==> src/rtl/uart_pkg.sv <==
// Shared types and constants for the UART receive path.
// Also used by the planned transmitter.
package uart_pkg;

    typedef enum logic [2:0] {
        IDLE,
        START,
        DATA,
        STOP,
        BREAK
    } state_t;

    localparam int OVERSAMPLE    = 16;
    localparam int HALF_BIT      = 7;
    localparam int DATA_BITS_DEF = 8;

endpackage

==> src/rtl/uart_baud_tick.sv <==
// Oversample tick generator: one tick every bdiv+1 clocks.
// A synchronous clear re-phases the tick to an external event.
module uart_baud_tick #(
    parameter int DIV_WIDTH = 16
) (
    input  logic                 clk,
    input  logic                 reset,
    input  logic                 i_clr,
    input  logic [DIV_WIDTH-1:0] i_bdiv,
    output logic                 o_tick
);

    logic [DIV_WIDTH-1:0] r_cnt;

    assign o_tick = (r_cnt == i_bdiv);

    // Count 0..bdiv and wrap; >= keeps a shrunk divisor from running away.
    always_ff @(posedge clk or posedge reset) begin
        if (reset) begin
            r_cnt <= '0;
        end else if (i_clr) begin
            r_cnt <= '0;
        end else if (r_cnt >= i_bdiv) begin
            r_cnt <= '0;
        end else begin
            r_cnt <= r_cnt + 1'b1;
        end
    end

endmodule

==> src/rtl/uart_rx.sv <==
// 8N1 UART receiver with 16x oversampling and a programmable divisor.
// Writes each good byte straight into the downstream receive fifo.
module uart_rx
    import uart_pkg::*;
#(
    parameter int DIV_WIDTH = 16,
    parameter int DATA_BITS = DATA_BITS_DEF
) (
    input  logic                 clk,
    input  logic                 reset,
    input  logic                 rxd,
    input  logic [DIV_WIDTH-1:0] bdiv,
    input  logic                 fifo_full,
    input  logic                 clr_err,
    output logic                 wr,
    output logic [DATA_BITS-1:0] dout,
    output logic                 busy,
    output logic                 frame_err,
    output logic                 overrun
);

    localparam int IDX_W = (DATA_BITS > 1) ? $clog2(DATA_BITS) : 1;
    localparam logic [IDX_W-1:0] IDX_LAST = IDX_W'(DATA_BITS - 1);
    localparam logic [3:0] SAMP_HALF = 4'(HALF_BIT);
    localparam logic [3:0] SAMP_LAST = 4'(OVERSAMPLE - 1);

    logic                 r_sync1;
    logic                 r_sync2;
    state_t               r_state;
    logic [3:0]           r_samp;
    logic [IDX_W-1:0]     r_idx;
    logic [DATA_BITS-1:0] r_shift;
    logic                 r_wr;
    logic [DATA_BITS-1:0] r_dout;
    logic                 r_ferr;
    logic                 r_ovr;

    logic w_rxs;
    logic w_tick;
    logic w_start;

    assign w_rxs   = r_sync2;
    assign w_start = (r_state == IDLE) && !w_rxs;

    assign wr        = r_wr;
    assign dout      = r_dout;
    assign busy      = (r_state != IDLE);
    assign frame_err = r_ferr;
    assign overrun   = r_ovr;

    // Two-flop synchronizer; resets to the idle line level.
    always_ff @(posedge clk or posedge reset) begin
        if (reset) begin
            r_sync1 <= 1'b1;
            r_sync2 <= 1'b1;
        end else begin
            r_sync1 <= rxd;
            r_sync2 <= r_sync1;
        end
    end

    uart_baud_tick #(
        .DIV_WIDTH(DIV_WIDTH)
    ) u_tick (
        .clk   (clk),
        .reset (reset),
        .i_clr (w_start),
        .i_bdiv(bdiv),
        .o_tick(w_tick)
    );

    // Frame FSM; a new error event overrides a simultaneous clear.
    always_ff @(posedge clk or posedge reset) begin
        if (reset) begin
            r_state <= IDLE;
            r_samp  <= '0;
            r_idx   <= '0;
            r_shift <= '0;
            r_wr    <= 1'b0;
            r_dout  <= '0;
            r_ferr  <= 1'b0;
            r_ovr   <= 1'b0;
        end else begin
            r_wr <= 1'b0;
            if (clr_err) begin
                r_ferr <= 1'b0;
                r_ovr  <= 1'b0;
            end
            unique case (r_state)
                IDLE: begin
                    if (!w_rxs) begin
                        r_state <= START;
                        r_samp  <= '0;
                    end
                end
                START: begin
                    if (w_tick) begin
                        if (r_samp == SAMP_HALF) begin
                            if (!w_rxs) begin
                                r_state <= DATA;
                                r_idx   <= '0;
                                r_samp  <= '0;
                            end else begin
                                r_state <= IDLE;
                            end
                        end else begin
                            r_samp <= r_samp + 1'b1;
                        end
                    end
                end
                DATA: begin
                    if (w_tick) begin
                        r_samp <= r_samp + 1'b1;
                        if (r_samp == SAMP_LAST) begin
                            r_shift[r_idx] <= w_rxs;
                            if (r_idx == IDX_LAST) begin
                                r_state <= STOP;
                            end else begin
                                r_idx <= r_idx + 1'b1;
                            end
                        end
                    end
                end
                STOP: begin
                    if (w_tick) begin
                        r_samp <= r_samp + 1'b1;
                        if (r_samp == SAMP_LAST) begin
                            if (w_rxs) begin
                                r_state <= IDLE;
                                if (fifo_full) begin
                                    r_ovr <= 1'b1;
                                end else begin
                                    r_wr   <= 1'b1;
                                    r_dout <= r_shift;
                                end
                            end else begin
                                r_ferr  <= 1'b1;
                                r_state <= BREAK;
                            end
                        end
                    end
                end
                BREAK: begin
                    if (w_rxs) begin
                        r_state <= IDLE;
                    end
                end
                default: begin
                    r_state <= IDLE;
                end
            endcase
        end
    end

endmodule

==> config.mk <==
export PLATFORM = asap7
export DESIGN_NAME = uart_rx
export DESIGN_NICKNAME = d
export VERILOG_FILES = /design/src/rtl/uart_pkg.sv /design/src/rtl/uart_baud_tick.sv /design/src/rtl/uart_rx.sv
export SDC_FILE = /design/constraint.sdc
export NUM_CORES = 1
export LEC_CHECK = 0
export ABC_AREA = 1
export BUFFER_PORTS_ARGS = -buffer_cell BUFx2_ASAP7_75t_R
export CORE_ASPECT_RATIO = 0.6
export CORE_MARGIN = 1
export CORE_UTILIZATION = 35
export CORNER = BC
export CTS_BUF_LIST = BUFx16f_ASAP7_75t_R
export CTS_CLUSTER_SIZE = 10
export DETAILED_ROUTE_END_ITERATION = 12
export GPL_ROUTABILITY_DRIVEN = 0
export SLEW_MARGIN = 30
export SYNTH_ARGS = -nofsm -noshare
export SYNTH_HDL_FRONTEND = slang
export SYNTH_SLANG_ARGS = --single-unit
==> constraint.sdc <==
# times in ps, capacitances in fF
create_clock -name clk -period 530 [get_ports clk]
set_input_delay 26.5 -clock clk [delete_from_list [all_inputs] [get_ports clk]]
set_output_delay 26.5 -clock clk [all_outputs]
set_load 1 [all_outputs]
### Word-level counts from Yosys, hierarchy flattened

Index checks and enable logic that the tools add are counted.

| word-level totals | value |
|---|---|
| word-level logic and storage cells | 96 |
| input port bits | 21 |
| bits in registers | 47 |

| operators by class | value |
|---|---|
| order comparisons | 3 |
| multiplexer cells | 45 |
| reduce and logical (&&, ||, !) cells | 13 |
| add/sub/neg operators | 3 |
| equality and inequality tests | 20 |
| bitwise logic cells | 1 |

Operators with widths:

| operator | count |
|---|---|
| 3-bit two-way mux | 16 |
| 16-bit two-way mux | 2 |
| 1-bit two-way mux | 17 |
| 16-bit by 1-bit adder with 16-bit output, second input constant | 1 |
| 16-bit equality test | 1 |
| 16-bit greater-or-equal comparator | 1 |
| 4-bit two-way mux | 4 |
| 2-bit != test, second input constant | 8 |
| 3-bit case mux with 5 select lines | 1 |
| 4-bit case mux with 3 select lines | 1 |
| 9-bit AND reduction | 1 |
| 8-bit bitwise mux | 1 |
| 2-bit by 1-bit != test with 1-bit output, second input constant | 4 |
| 7-bit AND reduction | 1 |
| 3-bit by 2-bit equality test with 1-bit output, second input constant | 2 |
| 3-bit equality test, second input constant | 2 |
| 3-bit case mux with 2 select lines | 1 |
| 3-bit AND reduction | 2 |
| 3-bit nonzero test | 2 |
| 5-bit AND reduction | 1 |
| 4-bit by 1-bit adder with 4-bit output, second input constant | 1 |
| 4-bit by 3-bit equality test with 1-bit output, second input constant | 1 |
| 4-bit equality test, second input constant | 1 |
| 3-bit by 4-bit < comparator with 1-bit output, second input constant | 1 |
| other kinds (11) | 12 |

### Depth between registers and ports, before layout

Gate-level depths: netlist of the first run.

| depth | value |
|---|---|
| word-level depth | 6 |
| depth in mapped cells | 11 |
| mapped depth without buffers | 10 |

### Modules after synthesis

A second synthesis of the first run with hierarchy kept.

| second synthesis, totals | value |
|---|---|
| cell total of the unflattened synthesis | 374 |
| area, all modules | 51.394 um2 |

Modules (own cells, without submodules):

| module | instances | cells each | area an instance (um2) |
|---|---|---|---|
| uart_rx | 1 | 213 | 29.787 |
| uart_baud_tick | 1 | 161 | 21.608 |

### Least setup slack after synthesis of the first run

OpenSTA, ideal clock, no wires.

| path | value |
|---|---|
| path kind | flip-flop to flip-flop |
| start point | register u_tick.r_cnt[7] |
| end point | register r_dout[0], in the netlist dout[0] |
| arrival time | 222.3 ps |
| slack | 302.5 ps |
| library setup time | 5.2 ps |
| buffers on the path | 1 |
| stages on the path, launching flop included | 11 |
| data required time | 524.8 ps |
| cells stage by stage | DFFASRHQNx1 > XNOR2x2 > NOR2x1 > NAND2x2 > NOR2x2 > NAND2x2 > NOR2x2 > NAND2x2 > BUFx6f > NOR2x1 > AO21x2 |

| between the ends | value |
|---|---|
| cells in the longest elaborated chain, start to end | 2 |

RTL lines:

| item | line | RTL |
|---|---|---|
| from (decl) | uart_baud_tick.sv:13 | `logic [DIV_WIDTH-1:0] r_cnt;` |
| from (signal assigned) | uart_baud_tick.sv:26 | `r_cnt <= r_cnt + 1'b1;` |
| 16-bit equality test | uart_baud_tick.sv:15 | `assign o_tick = (r_cnt == i_bdiv);` |
| 5-bit AND reduction (no line) | n/a |  |
| to (signal assigned) | uart_rx.sv:134 | `r_dout <= r_shift;` |
| to (decl) | uart_rx.sv:34 | `logic [DATA_BITS-1:0] r_dout;` |

Every way passes these cells.
A chain may end at the register's enable or synchronous reset.

### Final worst setup path of the first run

| path | value |
|---|---|
| start point | register r_sync2 |
| end point | register r_state[0] |

| between the ends | value |
|---|---|
| cells in the longest elaborated chain, start to end | 2 |
| elaborated cells between the ends (all ways) | 3 |

RTL lines:

| item | line | RTL |
|---|---|---|
| from (decl) | uart_rx.sv:28 | `logic r_sync2;` |
| from (signal assigned) | uart_rx.sv:58 | `r_sync2 <= r_sync1;` |
| 2-bit != test (no line) | n/a |  |
| 9-bit AND reduction (no line) (*) | n/a |  |
| to (signal assigned) | uart_rx.sv:75 | `r_state <= IDLE;` |
| to (signal assigned) | uart_rx.sv:92 | `r_state <= START;` |
| to (signal assigned) | uart_rx.sv:100 | `r_state <= DATA;` |
| to (decl) | uart_rx.sv:29 | `state_t r_state;` |

Mark *: on every way between the ends. The rest lies on a longest branch, timed or not.

==> results of run 1 <==
==> state kept, by name (all words and copies together), names as in the netlist <==
signal and cells:
dout 8, frame_err 1, overrun 1, r_idx 3
r_samp 4, r_shift 8, r_state 3, r_sync1 1
r_sync2 1, u_tick.r_cnt 16, wr 1
==> power breakdown <==
group,internal (W),switching [W],leakage (nW)
combinational,0.000110,0.000143,23.8
clock,0.0000888,0.0000580,1.79
sequential,0.000128,0.0000380,5.06
==> repair_timing <==
| item | in CTS | in global routing |
|---|---|---|
| hold buffers | 1 | 0 |
| setup endpoints to repair | 0 | 0 |
| hold endpoints to repair | 1 | 0 |
==> final timing paths <==
path | startpoint | end | slack, ps | depth (start not counted)
max | r_sync2$_DFF_PP1_ | r_state[0]$_DFFE_PP0P_ | 277 | 8
min | rxd | r_sync1$_DFF_PP1_ | 4 | 2
max reg2reg | r_sync2$_DFF_PP1_ | r_state[0]$_DFFE_PP0P_ | 277 | 8
min reg2reg | r_sync1$_DFF_PP1_ | r_sync2$_DFF_PP1_ | 32 | 1
max in group asynchronous | reset | r_sync2$_DFF_PP1_ | 455 | 3
min in group asynchronous | reset | u_tick.r_cnt[2]$_DFF_PP0_ | 20 | 3
==> area by class of cell <==
cell class	count	area (µm²)
tap	68	1.983
multi-input combinational	262	28.97
inverter	63	2.785
clock inverter	3	0.2333
sequential	47	17.82
clock buffer	5	1.604
tie	47	2.056
fill	702	84.33
timing repair buffer	34	2.493
==> metrics by stage <==
step	worst slack (ps)	power (W)	instances	hold WS, ps
3_5_place_dp	278.7	0.0004217	520	27.68
5_1_grt	265.6	0.0005879	529	2.591
6_report	277.0	0.0005663	529	4.425
4_1_cts	276.6	0.0005698	529	2.625
3_3_place_gp	284.9	0.0004196	520	27.64
2_1_floorplan	302.5	0.0004002	429	16.53
==> per-layer routing <==
layer  vias to the layer above  part of all wire
M6                           0                 0
M4                          22             0.076
M1                        1297                 -
M5                           0             0.021
M2                        1728              0.45
M7                           -                 0
M3                         137              0.45
==> cell usage in the layout, fill, tap and decap left out, types with 10 or more instances in the layout <==
cell type	count
AND2x2	10
AO21x1	18
BUFx2	33
DFFASRHQNx1	47
INVx1	62
NAND2x1	45
NOR2x1	66
OAI21x1	15
TIEHIx1	47
XNOR2x2	14
XOR2x2	16
==> kinds of logic (layout without fill, tap and decap cells) <==
group / count (synthesis) / in the layout / share of synthesized area
compound gates: 65 / 65 / 0.1457
xor+xnor: 33 / 33 / 0.1052
simple gates: 162 / 162 / 0.3150
fa+ha+maj: 2 / 2 / 0.005174
flops: 47 / 47 / 0.3513
other cells: 1 / 47 / 0.0008623
buf+inv: 73 / 105 / 0.07675
==> results.yml, run 1 <==
power_and_ir_drop:
  leakagePower_nw: 30.61
  power_density_nw_per_um2: 9773
  ir_drop_mv: 3.025
detailed_routing:
  antenna_left: 0
  wl_um: 859
  wl_m3_um: 385
  dr.pass1.iters: 2
  dr.first_iter.drc_count: 60
  wl_m4_um: 65
  drt-m2-wl_um: 390
  drc: 0
  via_count: 3184
  post_drt_wl_per_cell_um: 1.624
  via_per_inst: 6.019
floorplanning:
  start_util: 0.3565
  ioPinCount: 33
  die_y_um: 11.33
  rows: 34
  dieWidth_um: 17.54
  die_area_um2: 198.7
  core_region_area_um2: 142.3
global_route:
  grt_pass1_wl_mm: 1.432
  grt_pass1_vias: 3070
  grt.total_usage: 0.05639
  grt_max_degree: 48
  m4_usage: 0.01889
  grt_overflow: 0
  grt-busiest-layer: "M2"
  grt.m3_usage: 0.1018
  m2_usage: 0.1429
timing:
  clock.fmax_mhz: 3953
  post-route-period-util: 0.4773
  rsz0062_at_grt: "false"
  slew_headroom: 0.5677
  setup_tns_ps: 0
  fin_skew_ps: 2.582
  finalHoldViolations: 0
  slew_viol_final: 0
  tightest_slew_ps: 138.3
  finalSetupViolCount: 0
  period_needed_ps: 253.0
flow_run:
  maxCapViolations: 0
synthesis:
  yosysMostFrequentCell: "NOR2x1"
  synth.largest_area_cell: "DFFASRHQNx1"
  netlist_area_um2: 50.72
  async_reset_ff_frac: 1.000
  synth_top_area_frac: 0.3513
  synth.area.top_cells: "DFFASRHQNx1 35%, NOR2x1 11%, NAND2x1 7.8%"
  avgSynthCellArea_um2: 0.1324
  ys_types: 35
  ys_seq_area_frac: 0.3513
  yosys_warnings: 1
  ys_ff_latch: 47
  netlist_instances: 383
  ys.flop_type: "DFFASRHQNx1"
  synthTopCellsByCount: "66 x NOR2x1, 62 x INVx1, 47 x DFFASRHQNx1"
clocking:
  numClockSinks: 47
  clkSlewWorstSetupHoldPaths_ps: 10
  h-tree-depth: 2
  cts_root_buf: "BUFx16f"
  clk_latency_ps: 34
  cts_buffer_depth: 2
  cts_resized: 0
  cts_tree: "built"
  cts_buffers: 5
  postCtsSetupRepairBufs: 0
critical_path:
  worst_path_largest_cell_delay_ps: 72
  cp_num_buf_inv: 1
  critPathLaunchType: "register"
  critPathCaptureType: "register"
  crit_family: "simple AND/OR/NAND/NOR gates"
  worstPathRequired_ps: 548
  worst-endpoint-arrival_ps: 271
  worstSetupPathType: "register to register"
  cp_slowest_cell: "DFFASRHQNx1"
  path_cells: "INVx1 -> AND3x1 -> NOR3x1 -> NAND2x1 -> AOI21x1 -> NAND2x1 -> NOR2x1 -> NOR2x1"
  worst-path-max-fanout: 11
finish:
  synthToLayoutAreaGrowth_pct: 14.23
  final_util: 0.4073
  stdcell_area_um2: 57.94
  n_antenna_cell: 0
  drive_gt1_frac: 0.2451
  nets: 481
worst_hold_path:
  hp-class: "input pin to register"
placed_design:
  postPlaceCellArea_um2: 56.03
  hpwl_um: 665.2
  io_buffer_count: 32
outcome:
  status: "completed"
(Power assumes the default switching activity.)
==> inputs of run 2 (changes only) <==
==> constraint.sdc (replaced) <==
# times in ps, capacitances in fF
create_clock -name clk -period 220 [get_ports clk]
set_input_delay 11 -clock clk [delete_from_list [all_inputs] [get_ports clk]]
set_output_delay 11 -clock clk [all_outputs]
set_load 1 [all_outputs]
==> run 2 against run 1 <==
Against the previous run: clock power is 140% higher; combinational power rose to 3.0 times the previous value; fmax up 18%; core utilization up 2.8 points; largest cell class unchanged; largest power group unchanged; highest routed layer unchanged.
==> results.yml, run 2 (same netlist as run 1, synthesis figures left out) <==
floorplanning:
  die_area_um2: 198.7
  ioPinCount: 33
  die_y_um: 11.33
  rows: 34
  core_region_area_um2: 142.3
  start_util: 0.3565
  dieWidth_um: 17.54
critical_path:
  worst_r2r_path_depth: 11
  path_cells: "NAND2x1 -> NAND2x1 -> NOR2x1 -> NAND2x2 -> NOR2x2 -> NAND2x2 -> NOR2x2 -> BUFx6f -> NAND2x1 -> OA21x2 -> NOR2x1"
  worst-endpoint-arrival_ps: 232
  cp_num_buf_inv: 1
  ff2ff_setup_slack_ps: 6
  critPathLaunchType: "register"
  reg2reg_from: "u_tick.r_cnt[1]$_DFF_PP0_"
  crit_family: "simple AND/OR/NAND/NOR gates"
  r2r_end: "r_shift[2]$_DFFE_PP0P_"
  worst-path-max-fanout: 8
  cp_common_cell: "NAND2x1"
  critPathCaptureType: "register"
  worstPathRequired_ps: 238
  cp-startpoint: "u_tick.r_cnt[1]$_DFF_PP0_"
  worstSetupPathType: "register to register"
  worst_path_largest_cell_delay_ps: 52
  cp_slowest_cell: "DFFASRHQNx1"
clocking:
  clk_latency_ps: 34
  numClockSinks: 47
  cts_buffers: 5
  cts_root_buf: "BUFx16f"
  cts_buffer_depth: 2
  cts_tree: "built"
  h-tree-depth: 2
  clkSlewWorstSetupHoldPaths_ps: 10
detailed_routing:
  drc: 0
  antenna_left: 0
  wl_m4_um: 60
  via_per_inst: 5.981
  post_drt_wl_per_cell_um: 1.565
  via_count: 3421
  wl_m3_um: 385
  wl_um: 895
  dr.pass1.iters: 3
  dr.first_iter.drc_count: 46
  drt-m2-wl_um: 430
power_and_ir_drop:
  power_density_nw_per_um2: 23740
  leakagePower_nw: 35.59
  ir_drop_mv: 7.873
timing:
  finalHoldViolations: 0
  fin_skew_ps: 3.698
  tightest_slew_ps: 115.7
  slew_headroom: 0.6385
  period_needed_ps: 213.9
  slew_viol_final: 0
  rsz0062_at_grt: "true"
  finalSetupViolCount: 0
  clock.fmax_mhz: 4675
  hold-worst-slack_ps: 4.342
  post-route-period-util: 0.9722
global_route:
  grt_pass1_vias: 3212
  grt_pass1_wl_mm: 1.460
  grt.total_usage: 0.05718
  m4_usage: 0.01909
  grt_max_degree: 21
  grt-busiest-layer: "M2"
  m2_usage: 0.1451
  grt_overflow: 0
  grt.m3_usage: 0.1046
outcome:
  status: "completed"
placed_design:
  placed_cells: 556
  hpwl_um: 722.7
  io_buffer_count: 32
  postPlaceCellArea_um2: 59.41
worst_hold_path:
  hp-class: "input pin to asynchronous set/reset pin"
finish:
  nets: 524
  layout_common_cells: "65 x NOR2x1, 62 x INVx1, 47 x DFFASRHQNx1, 47 x TIEHIx1, 46 x NAND2x1"
  layout_commonest_cell: "NOR2x1"
  top_register: "u_tick.r_cnt"
  multiInputGateArea_um2: 29.17
  n_antenna_cell: 0
  fin_cells: 572
  regArea_um2: 17.82
  synthToLayoutAreaGrowth_pct: 22.16
  stdcell_area_um2: 61.97
  fillCellCount: 739
  drive_gt1_frac: 0.3095
  largest_reg_flops: 16
flow_run:
  maxCapViolations: 0
## run 2: worst max path at each step
stage,slack (ps),end,cells after the start
after global placement,6,dout[0]$_DFFE_PP0P_,9
after global routing,-2,dout[6]$_DFFE_PP0P_,10
after CTS,2,dout[0]$_DFFE_PP0P_,9
final,6,r_shift[2]$_DFFE_PP0P_,11
after detailed placement,4,dout[0]$_DFFE_PP0P_,9
after floorplan,-7,dout[0]$_DFFE_PP0P_,11
## run 2: cell type report
class / instances / share of cell area
well taps: 68 / 0.03200
clock inverters: 3 / 0.004471
repair buffers: 76 / 0.1012
inverters: 63 / 0.04494
tie cells: 47 / 0.03318
clock buffers: 5 / 0.02588
flip-flops and latches: 47 / 0.2875
multi-input cells: 263 / 0.4708
## run 2: through the flow
step	power [W]	utilization	setup TNS, ps	worst slack, ps
3_3_place_gp	0.001103	0.4176	0	5.687
3_5_place_dp	0.001109	0.4176	0	4.181
6_report	0.001471	0.4355	0	6.115
4_1_cts	0.001474	0.4339	0	2.440
2_1_floorplan	0.0009648	-	-35.83	-6.642
5_1_grt	0.001526	0.4355	-4.258	-2.076
## run 2: metal layers
layer | up-vias | part of all wire
M1 | 1386 | -
M2 | 1894 | 0.48
M3 | 117 | 0.43
M4 | 24 | 0.067
M5 | 0 | 0.021
M6 | 0 | 0
M7 | - | 0
## run 2: what timing repair did
item | CTS | global route
hold buffers | 6 | 0
endpoints found under the hold margin | 3 | 0
endpoints found under the setup margin | 0 | 8
setup buffers | 0 | 1
gates resized for setup | 0 | 1
## run 2: power breakdown
part           internal, W  switching (W)
Sequential        0.000308      0.0000490
Clock             0.000217       0.000143
Combinational     0.000346       0.000409
==> inputs of run 3 (changes only) <==
==> constraint.sdc (replaced) <==
# times in ps, capacitances in fF
create_clock -name clk -period 250 [get_ports clk]
set_input_delay 12.5 -clock clk [delete_from_list [all_inputs] [get_ports clk]]
set_output_delay 12.5 -clock clk [all_outputs]
set_load 1 [all_outputs]
==> run 3 against run 2 <==
Against the previous run: non-clock buffer count is 19 lower; largest cell class unchanged; final area is 3.2% lower; sequential share of layout area is 0.94 points higher; critical path depth is 3 lower; sequential cell count stayed put; worst hold slack worse by 3.0 ps; via count is 2.4% lower; final cell count is 3.5% lower; global-route usage is 0.058 points higher.
==> results.yml, run 3 (same netlist as run 1, synthesis figures left out) <==
outcome:
  status: "completed"
clocking:
  postCtsSetupRepairBufs: 0
  clk_latency_ps: 33
  numClockSinks: 47
  cts_tree: "built"
  h-tree-depth: 2
  cts_buffers: 5
  cts_root_buf: "BUFx16f"
  cts_buffer_depth: 2
  clkSlewWorstSetupHoldPaths_ps: 10
timing:
  fin_skew_ps: 2.723
  setup_tns_ps: 0
  slew_headroom: 0.7264
  tightest_slew_ps: 87.56
  hold-worst-slack_ps: 1.378
  rsz0062_at_grt: "false"
  finalHoldViolations: 0
  finalSetupViolCount: 0
  slew_viol_final: 0
  clock.fmax_mhz: 4402
  post-route-period-util: 0.9086
  period_needed_ps: 227.2
floorplanning:
  core_region_area_um2: 142.3
  ioPinCount: 33
  die_y_um: 11.33
  rows: 34
  die_area_um2: 198.7
  start_util: 0.3565
  dieWidth_um: 17.54
global_route:
  grt.total_usage: 0.05776
  grt_overflow: 0
  grt_max_degree: 36
  grt_pass1_vias: 3177
  grt_pass1_wl_mm: 1.478
critical_path:
  critPathLaunchType: "register"
  worstSetupPathType: "register to register"
  worst-endpoint-arrival_ps: 245
  worstPathRequired_ps: 268
  worst-path-max-fanout: 5
  ff2ff_setup_slack_ps: 23
  critPathCaptureType: "register"
  reg2reg_from: "u_tick.r_cnt[0]$_DFF_PP0_"
  crit_path_end: "u_tick.r_cnt[13]$_DFF_PP0_"
  cp-startpoint: "u_tick.r_cnt[0]$_DFF_PP0_"
  r2r_end: "u_tick.r_cnt[13]$_DFF_PP0_"
  worst_r2r_path_depth: 8
power_and_ir_drop:
  power_w: 0.001231
  p_switching_w: 0.0005147
  seq_power_share: 0.265
  p_comb_frac: 0.481
  clkPwrFrac: 0.253
  leakagePower_nw: 33.24
  ir_drop_mv: 6.222
  p_int_w: 0.0007165
  power_density_nw_per_um2: 20520
  swShare: 0.4180
finish:
  top_register: "u_tick.r_cnt"
  nets: 504
  n_antenna_cell: 0
  fin_cells: 552
  layout_common_cells: "66 x NOR2x1, 62 x INVx1, 47 x DFFASRHQNx1, 47 x TIEHIx1, 45 x NAND2x1"
  stdcell_area_um2: 60.00
  largest_reg_flops: 16
  drive_gt1_frac: 0.2810
  layout_commonest_cell: "NOR2x1"
  synthToLayoutAreaGrowth_pct: 18.28
detailed_routing:
  wl_um: 881
  via_per_inst: 6.051
  dr.pass1.iters: 4
  drc: 0
  post_drt_wl_per_cell_um: 1.596
  antenna_left: 0
  via_count: 3340
  dr.first_iter.drc_count: 64
worst_hold_path:
  hp-class: "input pin to register"
placed_design:
  io_buffer_count: 32
  placed_cells: 538
  hpwl_um: 708.7
  postPlaceCellArea_um2: 57.72
flow_run:
  maxCapViolations: 0
==> run 3: final cells by class <==
type,count,area [µm²]
tie,47,2.056
clock buffer,5,1.604
fill,721,82.27
inverter,63,2.785
multi-input combinational,262,28.97
tap,68,1.983
timing repair buffer,57,4.549
clock inverter,3,0.2333
sequential,47,17.82
==> run 3: repair_timing <==
item	4_1_cts	5_1_grt
gates resized for setup	0	0
hold endpoints to repair	13	0
hold buffers	6	0
==> run 3: critical path, stage by stage (launching register included) <==
cell	delay [ps]
DFFASRHQNx1	56
INVx1	20
AND3x1	30
NAND2x1	13
NOR2x1	15
AND4x1	33
NAND2x1	13
XOR2x2	22
NOR2x1	7
==> run 3: power by group through the flow <==
| stage | Combinational [W] | Sequential (W) | Clock (W) |
|---|---|---|---|
| after floorplan | 0.000522 | 0.000327 | 0 |
| after global placement | 0.000589 | 0.000330 | 0 |
| after detailed placement | 0.000591 | 0.000331 | 0 |
| after CTS | 0.000595 | 0.000327 | 0.000316 |
| after global routing | 0.000622 | 0.000331 | 0.000326 |
| final | 0.000593 | 0.000326 | 0.000312 |
==> run 3: routing by layer <==
| layer | wire [µm] | vias to the layer above | GRT usage |
|---|---|---|---|
| M1 | - | 1345 | - |
| M2 | 433 | 1853 | 0.1530 |
| M3 | 375 | 121 | 0.1018 |
| M4 | 56 | 21 | 0.01870 |
| M5 | 15 | 0 | 0.009184 |
| M6 | 0 | 0 | 0 |
| M7 | 0 | - | 0 |
==> run 3: worst min path at each step <==
stage / from / endpoint / depth (start not counted)
after floorplan: rxd / r_sync1$_DFF_PP1_ / 0
after global placement: rxd / r_sync1$_DFF_PP1_ / 1
after detailed placement: rxd / r_sync1$_DFF_PP1_ / 1
after CTS: rxd / r_sync1$_DFF_PP1_ / 3
after global routing: rxd / r_sync1$_DFF_PP1_ / 3
final: rxd / r_sync1$_DFF_PP1_ / 3
==> run 3: metrics by stage <==
stage | utilization | worst slack [ps]
6_report | 0.4217 | 22.85
5_1_grt | 0.4217 | 13.44
4_1_cts | 0.4217 | 23.15
3_5_place_dp | 0.4057 | 26.50
3_3_place_gp | 0.4057 | 27.78
2_1_floorplan | - | 22.49
